[config.mk]
export PLATFORM = asap7
export DESIGN_NAME = clk_div_bank
export DESIGN_NICKNAME = d
export VERILOG_FILES = /design/src/rtl/clk_div_pkg.sv /design/src/rtl/clk_div_chan.sv /design/src/rtl/clk_div_bank.sv
export SDC_FILE = /design/constraint.sdc
export NUM_CORES = 1
export LEC_CHECK = 0
export ABC_AREA = 1
export BUFFER_PORTS_ARGS = -buffer_cell BUFx4_ASAP7_75t_R
export CAP_MARGIN = 0
export CORE_ASPECT_RATIO = 0.7
export CORE_UTILIZATION = 30
export CORNER = TC
export CTS_CLUSTER_SIZE = 40
export DETAILED_ROUTE_END_ITERATION = 8
export PLACE_DENSITY = 0.43
export SETUP_SLACK_MARGIN = 10.0
export SLEW_MARGIN = 5
export SYNTH_ARGS = -nofsm -noshare
export SYNTH_HDL_FRONTEND = slang
export SYNTH_SLANG_ARGS = --single-unit
[constraint.sdc]
# times in ps, capacitances in fF
create_clock -name clk -period 785 [get_ports clk]
set_input_delay 0 -clock clk [delete_from_list [all_inputs] [get_ports clk]]
set_output_delay 0 -clock clk [all_outputs]
set_load 1 [all_outputs]
[src/rtl/clk_div_pkg.sv]
// Shared constants for the clock divider bank: channel index width and
// the largest channel count the index can address.
package clk_div_pkg;

    localparam int CH_IDX_W = 4;
    localparam int NCH_MAX  = 16;

endpackage

[src/rtl/clk_div_chan.sv]
// One divider channel: free-running counter, terminal-count tick and a
// 50% square wave, with glitch-free reload of the divide value.
module clk_div_chan
    import clk_div_pkg::*;
#(
    parameter int DIVW    = 25,
    parameter int DEF_DIV = 2
) (
    input  logic            clk,
    input  logic            rst_n,
    input  logic            en,
    input  logic            sync_clr,
    input  logic            load,
    input  logic [DIVW-1:0] load_div,
    output logic            tick,
    output logic            sq,
    output logic            div_zero
);

    logic [DIVW-1:0] cnt;
    logic [DIVW-1:0] div;
    logic            sq_r;
    logic            at_term;

    assign at_term  = (cnt == div - DIVW'(1));
    assign div_zero = (div == '0);
    assign tick     = en & ~sync_clr & ~div_zero & at_term;
    assign sq       = sq_r;

    // A reload lands on the tick edge, so the old divide value still sets
    // the length of the period that is ending.
    always_ff @(posedge clk or negedge rst_n) begin
        if (!rst_n) begin
            cnt  <= '0;
            div  <= DIVW'(DEF_DIV);
            sq_r <= 1'b0;
        end else if (sync_clr) begin
            cnt  <= '0;
            sq_r <= 1'b0;
            if (load) begin
                div <= load_div;
            end
        end else if (load) begin
            cnt <= '0;
            div <= load_div;
            if (load_div == '0) begin
                sq_r <= 1'b0;
            end else if (tick) begin
                sq_r <= ~sq_r;
            end
        end else if (div_zero) begin
            cnt  <= '0;
            sq_r <= 1'b0;
        end else if (en) begin
            cnt <= at_term ? '0 : cnt + DIVW'(1);
            if (tick) begin
                sq_r <= ~sq_r;
            end
        end
    end

endmodule

[src/rtl/clk_div_bank.sv]
// Bank of NCH clock dividers sharing one pending configuration slot that
// is applied to its channel at a safe point (tick, disabled, idle or clear).
module clk_div_bank
    import clk_div_pkg::*;
#(
    parameter int NCH     = 4,
    parameter int DIVW    = 25,
    parameter int DEF_DIV = 2
) (
    input  logic                clk,
    input  logic                rst_n,
    input  logic                en,
    input  logic                sync_clr,
    input  logic                cfg_valid,
    output logic                cfg_ready,
    input  logic [CH_IDX_W-1:0] cfg_ch,
    input  logic [DIVW-1:0]     cfg_div,
    output logic                cfg_err,
    output logic [NCH-1:0]      tick,
    output logic [NCH-1:0]      sq
);

    // Handshake: a write is taken on any cycle with cfg_valid && cfg_ready;
    // cfg_ready is low only while the single pending slot is occupied, and
    // the requester must hold cfg_ch/cfg_div stable while valid waits.

    logic                pend;
    logic [CH_IDX_W-1:0] pend_ch;
    logic [DIVW-1:0]     pend_div;
    logic                cfg_err_r;

    logic                accept;
    logic                ch_ok;
    logic                acc_ok;
    logic                pend_cond;
    logic                apply;
    logic [CH_IDX_W-1:0] apply_ch;
    logic [DIVW-1:0]     apply_div;
    logic [NCH-1:0]      ch_tick;
    logic [NCH-1:0]      ch_zero;

    assign cfg_ready = ~pend;
    assign cfg_err   = cfg_err_r;
    assign accept    = cfg_valid & cfg_ready;
    assign ch_ok     = (32'(cfg_ch) < 32'(NCH));
    assign acc_ok    = accept & ch_ok;
    assign tick      = ch_tick;

    always_comb begin
        pend_cond = 1'b0;
        for (int k = 0; k < NCH; k++) begin
            if (pend_ch == CH_IDX_W'(k)) begin
                pend_cond = ch_tick[k] | ch_zero[k];
            end
        end
        pend_cond = pend_cond | ~en;
    end

    // A clear applies whatever is pending, or a write accepted alongside it.
    always_comb begin
        if (sync_clr) begin
            apply = pend | acc_ok;
        end else begin
            apply = pend & pend_cond;
        end
        apply_ch  = pend ? pend_ch  : cfg_ch;
        apply_div = pend ? pend_div : cfg_div;
    end

    always_ff @(posedge clk or negedge rst_n) begin
        if (!rst_n) begin
            pend      <= 1'b0;
            pend_ch   <= '0;
            pend_div  <= '0;
            cfg_err_r <= 1'b0;
        end else begin
            cfg_err_r <= accept & ~ch_ok;
            if (apply) begin
                pend <= 1'b0;
            end else if (acc_ok && !sync_clr) begin
                pend     <= 1'b1;
                pend_ch  <= cfg_ch;
                pend_div <= cfg_div;
            end
        end
    end

    for (genvar g = 0; g < NCH; g++) begin : g_chan
        clk_div_chan #(
            .DIVW    (DIVW),
            .DEF_DIV (DEF_DIV)
        ) u_chan (
            .clk      (clk),
            .rst_n    (rst_n),
            .en       (en),
            .sync_clr (sync_clr),
            .load     (apply && (apply_ch == CH_IDX_W'(g))),
            .load_div (apply_div),
            .tick     (ch_tick[g]),
            .sq       (sq[g]),
            .div_zero (ch_zero[g])
        );
    end

endmodule

==> run summary, run 1 <==
FILL cells -> 4895
maximum number of pins on one net before global-route repair -> 92
setup TNS -> 0 ps
simple logic cell fraction of the synthesized area -> 40.0%
internal power -> 999 uW
power share of the combinational group -> 51.0%
Seq cells post-synth -> 235
Critical Path AT -> 764 ps
CORE AREA -> 1010 sq um
Gate Count Post-Synth -> 2498
total power draw -> 1.83 mW
post-DP HPWL -> 6280 um
area grow syn2layout -> 10.4%
cts hold-fix bufs -> 128
Skew-Pair Late Insertion Delay -> 90 ps
worst hold path type -> in -> reg
Reg clk slew, reported paths -> 19 ps
H-tree depth -> 1
multi-input logic area -> 194 sq um
Vias -> 22552
synth unique cells -> 39
yosys warns -> 1
Cell Pwr Density -> 5400 nW/um^2
adder-cell share of the synthesized area -> 0%
DR vias/cell -> 7.28
global-route wire length before repair -> 12200 um
number of buffers added on ports -> 43
count leader, synth -> NOR2x1
Fmax achieved -> 1440 MHz
commonest cells in the netlist -> NOR2x1, NAND2x1, INVx1, DFFASRHQNx1, AO21x1
Synth async-reset ratio -> 100%
share of cells above drive strength 1 -> 19.7%
Pins Over Slew Limit -> 0
Worst setup SP type -> flip-flop
RSZ-0062 raised after global routing -> false
Syn Area/Cell -> 0.123 sq um
Layout Skew -> 9.21 ps
total CTS buffers -> 16
Die Area -> 1160 sq um
Setup Viol. Count Final -> 0
largest family of logic cells by synthesized area -> simple AND/OR/NAND/NOR gates
register area share after synthesis -> 29.1%
# DRC -> 0
final WL -> 8350 um
# diodes -> 0
Initial Util -> 30.4%
Post CTS Setup Buffer Count -> 0
Fin. Hold Viols -> 0
nets -> 2875
synth top area cells -> DFFASRHQNx1, NOR2x1, NAND2x1
NetSw -> 826 uW
Sw Ratio -> 45.3%
total global routing overflow -> 0
Clock Tree Buf Depth -> 3
Seq pwr share -> 32.1%
Total Routing Usage GR -> 8.52%
compound-gate portion of the synthesized area -> 15.2%
Yosys top cell by area -> DFFASRHQNx1
crit end category -> flip-flop
CTS root buffer -> BUFx8
Synth Cell Area -> 306 sq um
Register Area -> 89.1 sq um
# IOs -> 44
XOR/XNOR Fraction of Synth Area -> 8.27%
CTS tree -> done
max_slew headroom -> 28.4%
post-synth top area share -> 29.1%
row count -> 98
Worst Tran Pin Value -> 229 ps
Final min period -> 696 ps
Die Ht -> 28.7 um
maxcap violations -> 0
Die W -> 40.2 um
worst vdd ir -> 1.97 mV
Routed Antenna Nets -> 0
kind of critical path -> reg -> reg
WL/cell -> 2.70 um
Final Wtd Congestion -> 0.589
Final period util -> 88.6%
TritonRoute pass-1 iters -> 4
clk sinks -> 235
Req. time, crit path -> 853 ps
outcome -> finished clean
vias in the first global route -> 19793
Leak -> 239 nW
Detailed Route Iter0 Violations -> 457
top_reg_cell synth -> DFFASRHQNx1
CP max FO -> 18
Clock power frac -> 16.8%
==> layer usage <==
layer | track usage, % | wire, um
M6 | 0 | 0
M7 | 0 | 0
M5 | 0.681 | 85
M3 | 15.1 | 3580
M4 | 1.26 | 444
M2 | 24.8 | 4240
==> final timing paths <==
kind                       cells after the start               startpoint  slack [ps]                      end
hold / removal                                 6              cfg_div[21]           7             pend_div[21]
min in group asynchronous                      6                    rst_n          11      g_chan[3].u_chan.sq
max in group asynchronous                      6                    rst_n         660  g_chan[2].u_chan.div[1]
setup reg to reg                              20  g_chan[3].u_chan.div[0]          89  g_chan[2].u_chan.cnt[9]
hold reg to reg                                1  g_chan[0].u_chan.cnt[3]          58  g_chan[0].u_chan.cnt[3]
setup / recovery                              20  g_chan[3].u_chan.div[0]          89  g_chan[2].u_chan.cnt[9]
==> cell families after synthesis <==
logic type | count (synthesis)
AND/OR/NAND/NOR | 1223
buffers and inverters | 435
flip-flops | 235
AO/OA/AOI/OAI | 446
XOR/XNOR | 158
other | 1
==> metrics by stage <==
step / hold slack (ps) / std cells / setup slack, ps / utilization [%] / cell area (sq um)
4_1_cts: 0.149 / 3097 / 92.1 / 33.5 / 338
5_1_grt: 2.58 / 3097 / 58.1 / 33.5 / 338
2_1_floorplan: -26.7 / 2732 / 210 / - / 317
6_report: 6.95 / 3097 / 89.3 / 33.5 / 338
3_3_place_gp: 22.9 / 2941 / 103 / 32.0 / 322
3_5_place_dp: 24.0 / 2941 / 96.6 / 32.0 / 322
==> registers in the layout, summed over array words and instances (netlist names) <==
signal / flops
g_chan.u_chan.div: 100
pend_div: 25
pend: 1
g_chan.u_chan.cnt: 100
g_chan.u_chan.sq: 4
pend_ch: 4
cfg_err: 1
==> power groups by stage <==
| stage | sequential [mW] | clock [mW] | combinational (mW) |
|---|---|---|---|
| after global routing | 0.597 | 0.325 | 0.978 |
| final | 0.587 | 0.307 | 0.932 |
| after CTS | 0.589 | 0.313 | 0.931 |
| after floorplan | 0.535 | 0 | 0.824 |
| after detailed placement | 0.595 | 0 | 0.900 |
| after global placement | 0.595 | 0 | 0.896 |
==> final cells by class <==
| type | instances | area share, % |
|---|---|---|
| tap | 246 | 2.12 |
| clock buffer | 25 | 1.86 |
| clock inverter | 3 | 0.0732 |
| inverter | 333 | 4.32 |
| multi-input combinational | 1827 | 57.4 |
| sequential | 235 | 26.3 |
| tie | 235 | 3.04 |
| timing repair buffer | 193 | 4.82 |
==> cell usage in the layout, fill, tap and decap left out, types with 4 or more instances in the layout <==
| cell type | count |
|---|---|
| AO32x1 | 7 |
| OR3x1 | 24 |
| NOR2x2 | 10 |
| AND4x1 | 18 |
| INVx1 | 331 |
| XOR2x2 | 125 |
| OAI21x1 | 91 |
| AND2x2 | 91 |
| NAND3x1 | 134 |
| AO21x1 | 182 |
| OA211x2 | 4 |
| BUFx6f | 8 |
| BUFx10 | 4 |
| BUFx16f | 14 |
| AOI21x1 | 94 |
| XNOR2x2 | 33 |
| OA21x2 | 54 |
| BUFx3 | 14 |
| AND5x1 | 24 |
| NOR2x1 | 381 |
| BUFx8 | 7 |
| NOR3x1 | 37 |
| TIEHIx1 | 235 |
| DFFASRHQNx1 | 235 |
| AND3x1 | 123 |
| OR4x1 | 12 |
| NAND2x2 | 12 |
| NAND2x1 | 349 |
| BUFx2 | 129 |
| AOI22x1 | 4 |
| BUFx4 | 42 |
==> critical path: stages (launching register included) <==
cell and delay (ps):
DFFASRHQNx1 87, NAND2x2 39, NOR2x2 46, NAND2x2 44
NOR2x2 30, NAND2x2 20, NOR2x1 17, NOR2x1 19
INVx1 14, NAND3x1 20, NOR2x1 19, NAND3x1 19
OAI21x1 29, NAND2x1 23, NAND2x1 13, OAI21x1 31
NAND2x2 32, AOI21x1 64, BUFx10 53, NAND3x1 15
NAND2x1 18
Note: power is estimated with default switching activity, not from simulation.
==> inputs of run 2 (changes only) <==
--- a/config.mk
+++ b/config.mk
@@ -14,8 +14,11 @@
 export CTS_CLUSTER_SIZE = 40
 export DETAILED_ROUTE_END_ITERATION = 8
 export PLACE_DENSITY = 0.43
+export RECOVER_POWER = 50
 export SETUP_SLACK_MARGIN = 10.0
+export SKIP_LAST_GASP = 1
 export SLEW_MARGIN = 5
 export SYNTH_ARGS = -nofsm -noshare
 export SYNTH_HDL_FRONTEND = slang
 export SYNTH_SLANG_ARGS = --single-unit
+export TNS_END_PERCENT = 5
==> run 2 against run 1 <==
  * The run now ends with max-slew violations unresolved
  * Critical endpoint unchanged
  * Sequential power about the same
  * Final cell count unchanged
  * Combinational power about the same
  * Count of clock-buffer cells in the layout unchanged
  * Hold slack unchanged
  * Fmax about the same
  * Core utilization about the same
  * Global-route usage unchanged
  * Worst setup slack worse by 0.12 ps
  * Via count about the same
==> run summary, run 2 (synthesis results as in run 1) <==
Pins Over Slew Limit -> 238
Worst setup SP type -> flip-flop
maxcap violations -> 0
worst hold path type -> in -> reg
commonest cells after routing, fill and taps aside -> NOR2x1, NAND2x1, INVx1
H-tree depth -> 1
Routed M3 length -> 3580 um
WL/cell -> 2.70 um
Clock Tree Buf Depth -> 3
Vias -> 22550
row count -> 98
setup TNS -> 0 ps
Die Ht -> 28.7 um
Total Routing Usage GR -> 8.52%
clk sinks -> 235
r2r startpoint -> g_chan[3].u_chan.div[0]
Setup Viol. Count Final -> 0
CTS root buffer -> BUFx8
vias in the first global route -> 19793
M4 routed WL -> 444 um
Worst Tran Pin Value -> 462 ps
area grow syn2layout -> 10.4%
nets -> 2875
# DRC -> 0
Die Area -> 1160 sq um
Req. time, crit path -> 853 ps
finished layout cell area -> 338 sq um
number of buffers added on ports -> 43
TritonRoute pass-1 iters -> 4
Cell Pwr Density -> 5400 nW/um^2
failing checks -> max-slew violations
# IOs -> 44
total global routing overflow -> 0
Fmax achieved -> 1440 MHz
Critical Path AT -> 764 ps
Leak -> 239 nW
cts hold-fix bufs -> 128
Die W -> 40.2 um
Skew-Pair Late Insertion Delay -> 90 ps
Layout Skew -> 9.21 ps
beginning of the critical path -> g_chan[3].u_chan.div[0]
share of cells above drive strength 1 -> 19.7%
Initial Util -> 30.4%
DR vias/cell -> 7.28
min-delay src -> cfg_div[21]
maximum number of pins on one net before global-route repair -> 92
Fin. Hold Viols -> 0
Reg clk slew, reported paths -> 19 ps
Largest regs -> g_chan.u_chan.cnt: 100 flops, g_chan.u_chan.div: 100 flops, pend_div: 25 flops
kind of critical path -> reg -> reg
Hold Slack -> 6.95 ps
final WL -> 8350 um
total CTS buffers -> 16
multi-input logic area -> 194 sq um
worst vdd ir -> 1.97 mV
RSZ-0062 raised after global routing -> false
commonest non-fill, non-tap cell in the layout -> NOR2x1
global-route wire length before repair -> 12200 um
CORE AREA -> 1010 sq um
Final Wtd Congestion -> 0.589
post-DP HPWL -> 6280 um
max_slew headroom -> -44.4%
# diodes -> 0
M2 WL -> 4240 um
Placement Cell Area -> 322 sq um
Register Area -> 89.1 sq um
FILL cells -> 4893
outcome -> finished, violations left
Final period util -> 88.6%
Final min period -> 696 ps
CTS tree -> done
crit end category -> flip-flop
Routed Antenna Nets -> 0
CP max FO -> 18
Post CTS Setup Buffer Count -> 0
Detailed Route Iter0 Violations -> 452
run 2: cell type report:
cell class                      instances  share of cell area (%)
Multi-Input combinational cell       1827                    57.5
Sequential cell                       235                    26.3
Timing Repair Buffer                  193                    4.74
Inverter                              333                    4.32
Tie cell                              235                    3.04
Tap cell                              246                    2.12
Clock buffer                           25                    1.86
Clock inverter                          3                  0.0733
run 2: worst max-delay path, stage by stage (launching register included):
cell,delay [ps]
DFFASRHQNx1,87
NAND2x2,39
NOR2x2,46
NAND2x2,44
NOR2x2,30
NAND2x2,20
NOR2x1,17
NOR2x1,19
INVx1,14
NAND3x1,20
NOR2x1,19
NAND3x1,19
OAI21x1,29
NAND2x1,23
NAND2x1,13
OAI21x1,31
NAND2x2,32
AOI21x1,64
BUFx10,53
NAND3x1,15
NAND2x1,18
run 2: power by group:
part / leakage (nW) / switching, mW / internal (mW)
Sequential: 38.9 / 0.161 / 0.426
Combinational: 190 / 0.526 / 0.405
Clock: 9.93 / 0.139 / 0.168
run 2: worst paths after layout:
kind                                      endpoint  slack, ps  depth (start not counted)
hold reg to reg            g_chan[0].u_chan.cnt[3]         58                          1
hold / removal                        pend_div[21]          7                          6
setup reg to reg           g_chan[2].u_chan.cnt[9]         89                         20
max in group asynchronous  g_chan[2].u_chan.div[1]        495                          6
min in group asynchronous  g_chan[3].u_chan.cnt[0]         75                          6
setup / recovery           g_chan[2].u_chan.cnt[9]         89                         20
run 2: layer usage:
| metal | share of wire [%] | track usage, % | vias to the layer above |
|---|---|---|---|
| M1 | - | - | 8455 |
| M2 | 51 | 24.8 | 13194 |
| M3 | 43 | 15.1 | 837 |
| M4 | 5.3 | 1.26 | 64 |
| M5 | 1.0 | 0.681 | 0 |
| M6 | 0 | 0 | 0 |
| M7 | 0 | 0 | - |
run 2: through the flow:
stage	instances	util (%)	total power, mW	worst slack [ps]
floorplan	2732	-	1.36	210
global route	3097	33.5	1.90	58.1
CTS	3097	33.5	1.83	92.1
detailed placement	2941	32.0	1.50	96.6
global placement	2941	32.0	1.49	103
finish	3097	33.5	1.83	89.2
